`src/rtl/seg7_pkg.sv`:
```
// rtl/seg7_pkg.sv - shared 7-segment encoding constants and helper
package seg7_pkg;

    // gfedcba, active low; index is the hex nibble value
    localparam logic [6:0] SEG7_LUT [16] = '{
        7'h40, 7'h79, 7'h24, 7'h30, 7'h19, 7'h12, 7'h02, 7'h78,
        7'h00, 7'h10, 7'h08, 7'h03, 7'h46, 7'h21, 7'h06, 7'h0E
    };

    localparam logic [6:0] SEG_OFF = 7'h7F;

    function automatic logic [6:0] seg7_enc(input logic [3:0] nibble);
        return SEG7_LUT[nibble];
    endfunction

endpackage

```
`src/rtl/seg7_decode.sv`:
```
// rtl/seg7_decode.sv - combinational nibble to active-low segment decoder with blanking
module seg7_decode
    import seg7_pkg::*;
(
    input  logic [3:0] nibble_i,
    input  logic       blank_i,
    output logic [6:0] seg_o
);

    // Blanking overrides the glyph so the digit is fully dark
    assign seg_o = blank_i ? SEG_OFF : seg7_enc(nibble_i);

endmodule

```
`src/rtl/seg7_scan_display.sv`:
```
// rtl/seg7_scan_display.sv - static and scanned hex display driver with LZ blanking and blink
module seg7_scan_display
    import seg7_pkg::*;
#(
    parameter int NUM_DIGITS = 4,
    parameter int CLK_DIV    = 50000,
    parameter int BLINK_DIV  = 250
) (
    input  logic                      clk,
    input  logic                      rst_n,
    input  logic                      load_i,
    input  logic [4*NUM_DIGITS-1:0]   data_i,
    input  logic                      blank_lz_i,
    input  logic [NUM_DIGITS-1:0]     blink_mask_i,
    output logic [7*NUM_DIGITS-1:0]   hex_o,
    output logic [6:0]                seg_o,
    output logic [NUM_DIGITS-1:0]     an_o
);

    localparam int PW = $clog2(CLK_DIV + 1);
    localparam int SW = $clog2(NUM_DIGITS + 1);
    localparam int BW = $clog2(BLINK_DIV + 1);

    localparam logic [PW-1:0] PRE_LAST   = PW'(CLK_DIV - 1);
    localparam logic [SW-1:0] SCAN_LAST  = SW'(NUM_DIGITS - 1);
    localparam logic [BW-1:0] BLINK_LAST = BW'(BLINK_DIV - 1);

    if (NUM_DIGITS < 1 || NUM_DIGITS > 8) begin : g_bad_digits
        $error("seg7_scan_display: NUM_DIGITS must be 1..8");
    end
    if (CLK_DIV < 1) begin : g_bad_clk_div
        $error("seg7_scan_display: CLK_DIV must be >= 1");
    end
    if (BLINK_DIV < 1) begin : g_bad_blink_div
        $error("seg7_scan_display: BLINK_DIV must be >= 1");
    end

    logic [4*NUM_DIGITS-1:0] data_q;
    logic [PW-1:0]           pre_q;
    logic [SW-1:0]           scan_idx_q;
    logic [BW-1:0]           blink_cnt_q;
    logic                    blink_phase_q;
    logic [7*NUM_DIGITS-1:0] hex_q;
    logic [6:0]              seg_q;
    logic [NUM_DIGITS-1:0]   an_q;

    logic                    tick;
    logic                    zero_above;
    logic [NUM_DIGITS-1:0]   lz;
    logic [NUM_DIGITS-1:0]   blank;
    logic [6:0]              pat [NUM_DIGITS];
    logic [7*NUM_DIGITS-1:0] pat_flat;
    logic [6:0]              seg_d;
    logic [NUM_DIGITS-1:0]   an_d;

    assign tick = (pre_q == PRE_LAST);

    // Leading-zero detect: walk from the top digit down while every nibble seen is zero
    always_comb begin
        zero_above = 1'b1;
        lz         = '0;
        for (int k = NUM_DIGITS - 1; k >= 0; k--) begin
            zero_above = zero_above & (data_q[4*k +: 4] == 4'h0);
            lz[k]      = blank_lz_i & (k != 0) & zero_above;
        end
    end

    for (genvar k = 0; k < NUM_DIGITS; k++) begin : g_digit
        assign blank[k] = lz[k] | (blink_mask_i[k] & blink_phase_q);

        seg7_decode u_dec (
            .nibble_i (data_q[4*k +: 4]),
            .blank_i  (blank[k]),
            .seg_o    (pat[k])
        );

        assign pat_flat[7*k +: 7] = pat[k];
    end

    // Scan mux: pick the active digit's pattern and its enable without shifting by a wide index
    always_comb begin
        seg_d = SEG_OFF;
        an_d  = '1;
        for (int k = 0; k < NUM_DIGITS; k++) begin
            if (scan_idx_q == SW'(k)) begin
                seg_d    = pat[k];
                an_d[k]  = 1'b0;
            end
        end
    end

    // Display register: captures the new value only when load_i is asserted
    always_ff @(posedge clk or negedge rst_n) begin
        if (!rst_n) begin
            data_q <= '0;
        end else if (load_i) begin
            data_q <= data_i;
        end
    end

    // Prescaler, scan index and blink timebase all advance off the same tick
    always_ff @(posedge clk or negedge rst_n) begin
        if (!rst_n) begin
            pre_q         <= '0;
            scan_idx_q    <= '0;
            blink_cnt_q   <= '0;
            blink_phase_q <= 1'b0;
        end else begin
            pre_q <= tick ? '0 : pre_q + PW'(1);
            if (tick) begin
                scan_idx_q <= (scan_idx_q == SCAN_LAST) ? '0 : scan_idx_q + SW'(1);
                if (blink_cnt_q == BLINK_LAST) begin
                    blink_cnt_q   <= '0;
                    blink_phase_q <= ~blink_phase_q;
                end else begin
                    blink_cnt_q <= blink_cnt_q + BW'(1);
                end
            end
        end
    end

    // Output registers: static and scanned views come from the same decode, so they never disagree
    always_ff @(posedge clk or negedge rst_n) begin
        if (!rst_n) begin
            hex_q <= '1;
            seg_q <= SEG_OFF;
            an_q  <= '1;
        end else begin
            hex_q <= pat_flat;
            seg_q <= seg_d;
            an_q  <= an_d;
        end
    end

    assign hex_o = hex_q;
    assign seg_o = seg_q;
    assign an_o  = an_q;

endmodule

```
`config.mk`:
```
export PLATFORM = asap7
export DESIGN_NAME = seg7_scan_display
export DESIGN_NICKNAME = d
export VERILOG_FILES = /design/src/rtl/seg7_pkg.sv /design/src/rtl/seg7_decode.sv /design/src/rtl/seg7_scan_display.sv
export SDC_FILE = /design/constraint.sdc
export NUM_CORES = 1
export LEC_CHECK = 0
export ABC_AREA = 1
export BUFFER_PORTS_ARGS = -buffer_cell BUFx2_ASAP7_75t_R
export CAP_MARGIN = 15
export CORE_UTILIZATION = 45
export CORNER = TC
export CTS_BUF_LIST = BUFx16f_ASAP7_75t_R
export CTS_CLUSTER_DIAMETER = 10
export DETAILED_ROUTE_END_ITERATION = 8
export MAX_ROUTING_LAYER = M5
export PLACE_DENSITY = 0.67
export SETUP_SLACK_MARGIN = 20.0
export SLEW_MARGIN = 15
export SYNTH_ARGS = -nofsm -noshare
export SYNTH_HDL_FRONTEND = slang
export SYNTH_SLANG_ARGS = --single-unit
```
`constraint.sdc`:
```
# times in ps, capacitances in fF
create_clock -name clk -period 770 [get_ports clk]
set_input_delay 38.5 -clock clk [delete_from_list [all_inputs] [get_ports clk]]
set_output_delay 38.5 -clock clk [all_outputs]
set_load 2 [all_outputs]
```
==> impl_metrics.env, run 1 <==
export IMPL_drt_m2_wl_um=488
export IMPL_clk_latency_ps=48
export IMPL_synth_warnings=1
export IMPL_num_antenna_cells=0
export IMPL_netlist_area_um2=69.63
export IMPL_fin_setup_tns_ps=0
export IMPL_first_global_vias=4162
export IMPL_wl_m3_um=527
export IMPL_synth_largest_area_cell="DFFASRHQNx1"
export IMPL_wl_um=1132
export IMPL_drc_errors=0
export IMPL_required_ps=798
export IMPL_skew_ps=4.082
export IMPL_slew_viol_final=0
export IMPL_num_vias=4418
export IMPL_maxSlewHeadroom_pct=25.56
export IMPL_cp_end_kind="flip-flop"
export IMPL_ant_nets=0
export IMPL_r2r_slack_ps=421
export IMPL_dieArea_um2=208.5
export IMPL_gp_congestion=0.5746
export IMPL_critPathKind="reg2reg"
export IMPL_finish_instance_area_um2=82.03
export IMPL_worstHoldPathType="in2async"
export IMPL_setup_viol=0
export IMPL_whs_ps=-0.5710
export IMPL_dpl_cell_area_um2=78.72
export IMPL_io_buffers=62
export IMPL_pwr_share_seq_pct=36.2
export IMPL_num_fill_cells=795
export IMPL_min_period_ps=349.0
export IMPL_dp_hpwl_um=898.5
export IMPL_yosysMostFrequentCell="INVx1"
export IMPL_ys_types=27
export IMPL_drt_iter0_drc=112
export IMPL_peakVddDrop_uv=1305
export IMPL_dr_pass1_iters=2
export IMPL_synthArstFlopShare_pct=100.0
export IMPL_cts_resized=0
export IMPL_grt_ovfl_total=0
export IMPL_area_growth_pct=17.80
export IMPL_finalHoldViolCount=1
export IMPL_internal_power_uw=216.1
export IMPL_cts_sinks=83
export IMPL_dr_wl_m4_um=78
export IMPL_clkPwrFrac_pct=42.4
export IMPL_synth_cells=521
export IMPL_yosysSeqAreaShare_pct=45.18
export IMPL_grt_pass1_wl_um=1893
export IMPL_htree_levels=3
export IMPL_tightestPinTransition_ps=238.2
export IMPL_r2r_start="pre_q[8]$_DFF_PN0_"
export IMPL_coreArea_um2=150.2
export IMPL_via_per_inst=5.891
export IMPL_clk_path_buf_depth=2
export IMPL_grt_max_degree=47
export IMPL_leakagePower_nw=55.40
export IMPL_worstPathArrival_ps=377
export IMPL_postCtsSetupBuffers=0
export IMPL_grt_use_total_pct=9.017
export IMPL_start_util_pct=46.35
export IMPL_cp_start_kind="flip-flop"
export IMPL_wire_per_inst_um=1.509
export IMPL_switchingPower_uw=101.6
export IMPL_syn_area_per_cell_um2=0.1337
export IMPL_comb_power_share_pct=21.3
export IMPL_maxCapViolations=0
export IMPL_fmax_ghz=2.865
export IMPL_clk_pin_slew_ps=11
export IMPL_cts_tree="done"
export IMPL_cts_made_buffers=9
export IMPL_ff2ff_path_depth=6
export IMPL_finalCritPeriodShare_pct=45.33
export IMPL_ios=63
export IMPL_drive_gt1_share_pct=20.00
export IMPL_cts_root_buf="BUFx16f"
export IMPL_status="finished with violations"
export IMPL_die_w_um=14.44
export IMPL_rsz0062_at_grt="no"
export IMPL_yosysTopAreaCellShare_pct=45.18
export IMPL_nets=680
export IMPL_ys_seq_elements=83
export IMPL_synth_area_top_cells="DFFASRHQNx1 (45%), NAND2x1 (8.4%), NOR2x1 (8.3%), INVx1 (6.0%), AOI21x1 (4.9%)"
export IMPL_fp_row_count=45
export IMPL_hold_buffers=0
export IMPL_cellPowerDensity_nw_per_um2=3873
export IMPL_violations="hold timing"
export IMPL_sw_frac_of_total_pct=31.97
export IMPL_ys_flop_type="DFFASRHQNx1"
export IMPL_dieHeight_um=14.44
export IMPL_crit_fanout=24
export IMPL_synth_common_cells="INVx1 (95), DFFASRHQNx1 (83), NAND2x1 (67), NOR2x1 (66), AO21x1 (37)"
export IMPL_reg2reg_to="blink_phase_q$_DFFE_PN0P_"
## worst max-delay path by stage
stage / from / end / slack (ps) / depth (start not counted)
after floorplan: pre_q[8]$_DFF_PN0_ / scan_idx_q[0]$_DFFE_PN0P_ / 489 / 6
after global placement: pre_q[8]$_DFF_PN0_ / blink_phase_q$_DFFE_PN0P_ / 428 / 6
after detailed placement: pre_q[8]$_DFF_PN0_ / blink_phase_q$_DFFE_PN0P_ / 421 / 6
after CTS: pre_q[8]$_DFF_PN0_ / blink_phase_q$_DFFE_PN0P_ / 417 / 6
after global routing: pre_q[8]$_DFF_PN0_ / blink_phase_q$_DFFE_PN0P_ / 405 / 6
final: pre_q[8]$_DFF_PN0_ / blink_phase_q$_DFFE_PN0P_ / 421 / 6
## routing by layer
metal	global-route usage [%]	part of all wire [%]
M2	16.76	43
M6	-	0
M5	2.750	3.3
M3	12.73	47
M7	-	0
M4	1.943	6.9
## area by class of cell
type	instances	area (um^2)	share of cell area [%]
tie cells	83	3.630	4.426
well taps	90	2.624	3.199
clock inverters	6	0.4228	0.5155
flip-flops and latches	83	31.46	38.36
multi-input cells	318	32.03	39.05
repair buffers	63	4.622	5.635
clock buffers	9	2.887	3.519
inverters	98	4.345	5.297
## sequential cells by signal (all words and copies together) (netlist names)
signal	count
pre_q	16
blink_cnt_q	8
blink_phase_q	1
seg_o	7
hex_o	28
scan_idx_q	3
data_q	16
an_o	4
## worst max-delay path, stage by stage (launching register included)
cell and delay [ps]:
DFFASRHQNx1 73, NOR2x1 29, AND3x1 22, AND3x1 22, NAND2x1 106, NOR2x1 35
XOR2x2 40
## cells by family (layout without fill, tap and decap cells)
kind of cell	after synthesis	count (layout)	share of synthesized area (%)
xor+xnor	15	15	3.455
flops	83	83	45.18
simple gates	187	187	24.96
other cells	1	83	0.06281
buf+inv	119	176	8.752
compound gates	116	116	17.59
## per-stage QoR
step	total power [mW]	instances	util, %	hold slack [ps]	worst slack, ps
floorplan	0.1676	603	-	11.83	489.2
global placement	0.1842	735	52.39	52.19	428.2
CTS	0.3198	750	54.59	8.681	416.9
finish	0.3177	750	54.59	-0.5710	421.0
detailed placement	0.1850	735	52.39	53.20	421.4
global route	0.3286	750	54.59	6.150	405.4
## cell usage in the layout (no fill, tap or decap)
master and n:
INVx1 95, DFFASRHQNx1 83, TIEHIx1 83, NAND2x1 67, NOR2x1 66, BUFx2 61, AO21x1 37, OAI21x1 29
AOI21x1 29, OA21x2 17, AND3x1 14, XOR2x2 12, AND2x2 10, BUFx16f 9, OR3x1 8, NAND3x1 7
INVx2 5, OR2x2 4, AND4x1 4, NAND2x2 3, AO22x1 3, NOR3x1 3, XNOR2x2 3, INVx3 2
INVx4 2, BUFx3 2, NOR2x2 1, OA211x2 1
## power by group through the flow
| stage | sequential [mW] | combinational (mW) | clock [mW] |
|---|---|---|---|
| 2_1_floorplan | 0.110 | 0.0576 | 0 |
| 3_3_place_gp | 0.117 | 0.0676 | 0 |
| 3_5_place_dp | 0.117 | 0.0683 | 0 |
| 4_1_cts | 0.115 | 0.0683 | 0.136 |
| 5_1_grt | 0.116 | 0.0720 | 0.141 |
| 6_report | 0.115 | 0.0678 | 0.135 |
Note: power is estimated with default switching activity, not from simulation.
==> run 2, diff against run 1 <==
Clock period 770 ps to 360 ps, I/O delays scaled along.
==> impl_metrics.env, run 2 (synthesis gave the netlist of run 1 again) <==
export IMPL_cp_end_kind="flip-flop"
export IMPL_clkPwrFrac_pct=42.8
export IMPL_wire_per_inst_um=1.497
export IMPL_cts_root_buf="BUFx16f"
export IMPL_maxCapViolations=0
export IMPL_cts_resized=0
export IMPL_fin_setup_tns_ps=0
export IMPL_dieArea_um2=208.5
export IMPL_slew_viol_final=0
export IMPL_drt_iter0_drc=94
export IMPL_largest_register_ffs=28
export IMPL_internal_power_uw=468.1
export IMPL_nets=702
export IMPL_fp_row_count=45
export IMPL_critPathKind="reg2reg"
export IMPL_min_period_ps=305.6
export IMPL_finalHoldViolCount=0
export IMPL_clk_pin_slew_ps=13
export IMPL_die_w_um=14.44
export IMPL_ios=63
export IMPL_peakVddDrop_uv=2880
export IMPL_clk_latency_ps=48
export IMPL_required_ps=388
export IMPL_fmax_ghz=3.272
export IMPL_setup_viol=0
export IMPL_pwr_share_seq_pct=35.2
export IMPL_num_antenna_cells=0
export IMPL_cp_start_kind="flip-flop"
export IMPL_maxSlewHeadroom_pct=37.41
export IMPL_drc_errors=0
export IMPL_layout_common_cells="INVx1 (96), DFFASRHQNx1 (83), TIEHIx1 (83), BUFx2 (78), NAND2x1 (67)"
export IMPL_clk_path_buf_depth=2
export IMPL_grt_max_degree=45
export IMPL_io_buffers=62
export IMPL_cts_tree="done"
export IMPL_final_common_cell="INVx1"
export IMPL_path_common_cell="AND3x1"
export IMPL_coreArea_um2=150.2
export IMPL_first_global_vias=4157
export IMPL_worstPathArrival_ps=334
export IMPL_status="finished clean"
export IMPL_ant_nets=0
export IMPL_finish_instance_area_um2=83.88
export IMPL_htree_levels=3
export IMPL_grt_ovfl_total=0
export IMPL_cts_sinks=83
export IMPL_worstHoldPathType="in2async"
export IMPL_wl_um=1157
export IMPL_drive_gt1_share_pct=22.55
export IMPL_rsz0062_at_grt="no"
export IMPL_comb_power_share_pct=22.0
export IMPL_dpl_cell_area_um2=79.21
export IMPL_dieHeight_um=14.44
export IMPL_finalCritPeriodShare_pct=84.90
export IMPL_leakagePower_nw=57.55
export IMPL_cts_made_buffers=9
export IMPL_area_growth_pct=20.46
export IMPL_gp_congestion=0.5852
export IMPL_switchingPower_uw=224.8
export IMPL_start_util_pct=46.35
export IMPL_tightestPinTransition_ps=200.3
export IMPL_crit_fanout=16
export IMPL_sw_frac_of_total_pct=32.44
export IMPL_dp_hpwl_um=920.7
export IMPL_max_stage_delay_ps=74
export IMPL_grt_pass1_wl_um=1953
export IMPL_skew_ps=4.031
export IMPL_via_per_inst=5.873
export IMPL_cpMaxStageDelayCell="DFFASRHQNx1"
export IMPL_crit_chain="NOR2x1, AND3x1, AND3x1, NAND2x1, BUFx6f, XOR2x2"
export IMPL_num_vias=4540
export IMPL_dr_pass1_iters=3
export IMPL_grt_use_total_pct=9.209
export IMPL_cellPowerDensity_nw_per_um2=8261
## run 2: area by class of cell
cell class	count	area [um^2]
Tie cell	83	3.630
Timing Repair Buffer	85	6.357
Multi-Input combinational cell	318	32.03
Sequential cell	83	31.46
Clock inverter	7	0.5395
Inverter	98	4.345
Tap cell	90	2.624
Fill cell	826	66.37
Clock buffer	9	2.887
## run 2: worst max-delay path: cells and delay by family (launching register included)
kind / cells / cell delay (ps)
xor gates and xnor gates: 1 / 37
and+or+nand+nor: 4 / 130
DFF: 1 / 74
buffers and inverters: 1 / 40
## run 2: timing repair
item | 4_1_cts | 5_1_grt
hold buffers | 17 | 0
hold endpoints to repair | 19 | 0
setup buffers | 0 | 0
## run 2: routing by layer
metal / share of wire [%] / track usage (%) / wire [um]
M3: 47 / 13.13 / 539
M7: 0 / - / 0
M6: 0 / - / 0
M2: 43 / 17.59 / 493
M4: 8.0 / 2.018 / 92
M5: 2.9 / 2.083 / 33
## run 2: path summary, 6_finish.rpt
| kind | from | end | slack (ps) | cells after the start |
|---|---|---|---|---|
| worst max-delay path | pre_q[8]$_DFF_PN0_ | scan_idx_q[0]$_DFFE_PN0P_ | 54 | 6 |
| worst min-delay path | rst_n | data_q[9]$_DFFE_PN0P_ | 3 | 2 |
| worst max register to register | pre_q[8]$_DFF_PN0_ | scan_idx_q[0]$_DFFE_PN0P_ | 54 | 6 |
| worst min register to register | pre_q[0]$_DFF_PN0_ | pre_q[0]$_DFF_PN0_ | 55 | 0 |
| max in group asynchronous | rst_n | data_q[13]$_DFFE_PN0P_ | 244 | 3 |
| min in group clk | data_i[8] | data_q[8]$_DFFE_PN0P_ | 7 | 3 |
## run 2: power groups by stage
stage,Sequential (mW),Combinational (mW),Clock (mW)
after floorplan,0.235,0.123,0
after global placement,0.247,0.149,0
after detailed placement,0.248,0.150,0
after CTS,0.244,0.154,0.300
after global routing,0.245,0.162,0.309
final,0.244,0.153,0.297
## run 2: stage by stage
| step | hold slack [ps] | utilization (%) | cells | power [mW] | setup WS [ps] |
|---|---|---|---|---|---|
| final | 3.214 | 55.83 | 773 | 0.6929 | 54.36 |
| after global routing | 4.861 | 55.83 | 773 | 0.7156 | 45.95 |
| after CTS | 4.535 | 55.83 | 773 | 0.6974 | 55.28 |
| after detailed placement | 41.97 | 52.72 | 740 | 0.3980 | 61.09 |
| after global placement | 41.67 | 52.72 | 740 | 0.3959 | 65.74 |
| after floorplan | -8.668 | - | 603 | 0.3584 | 79.21 |
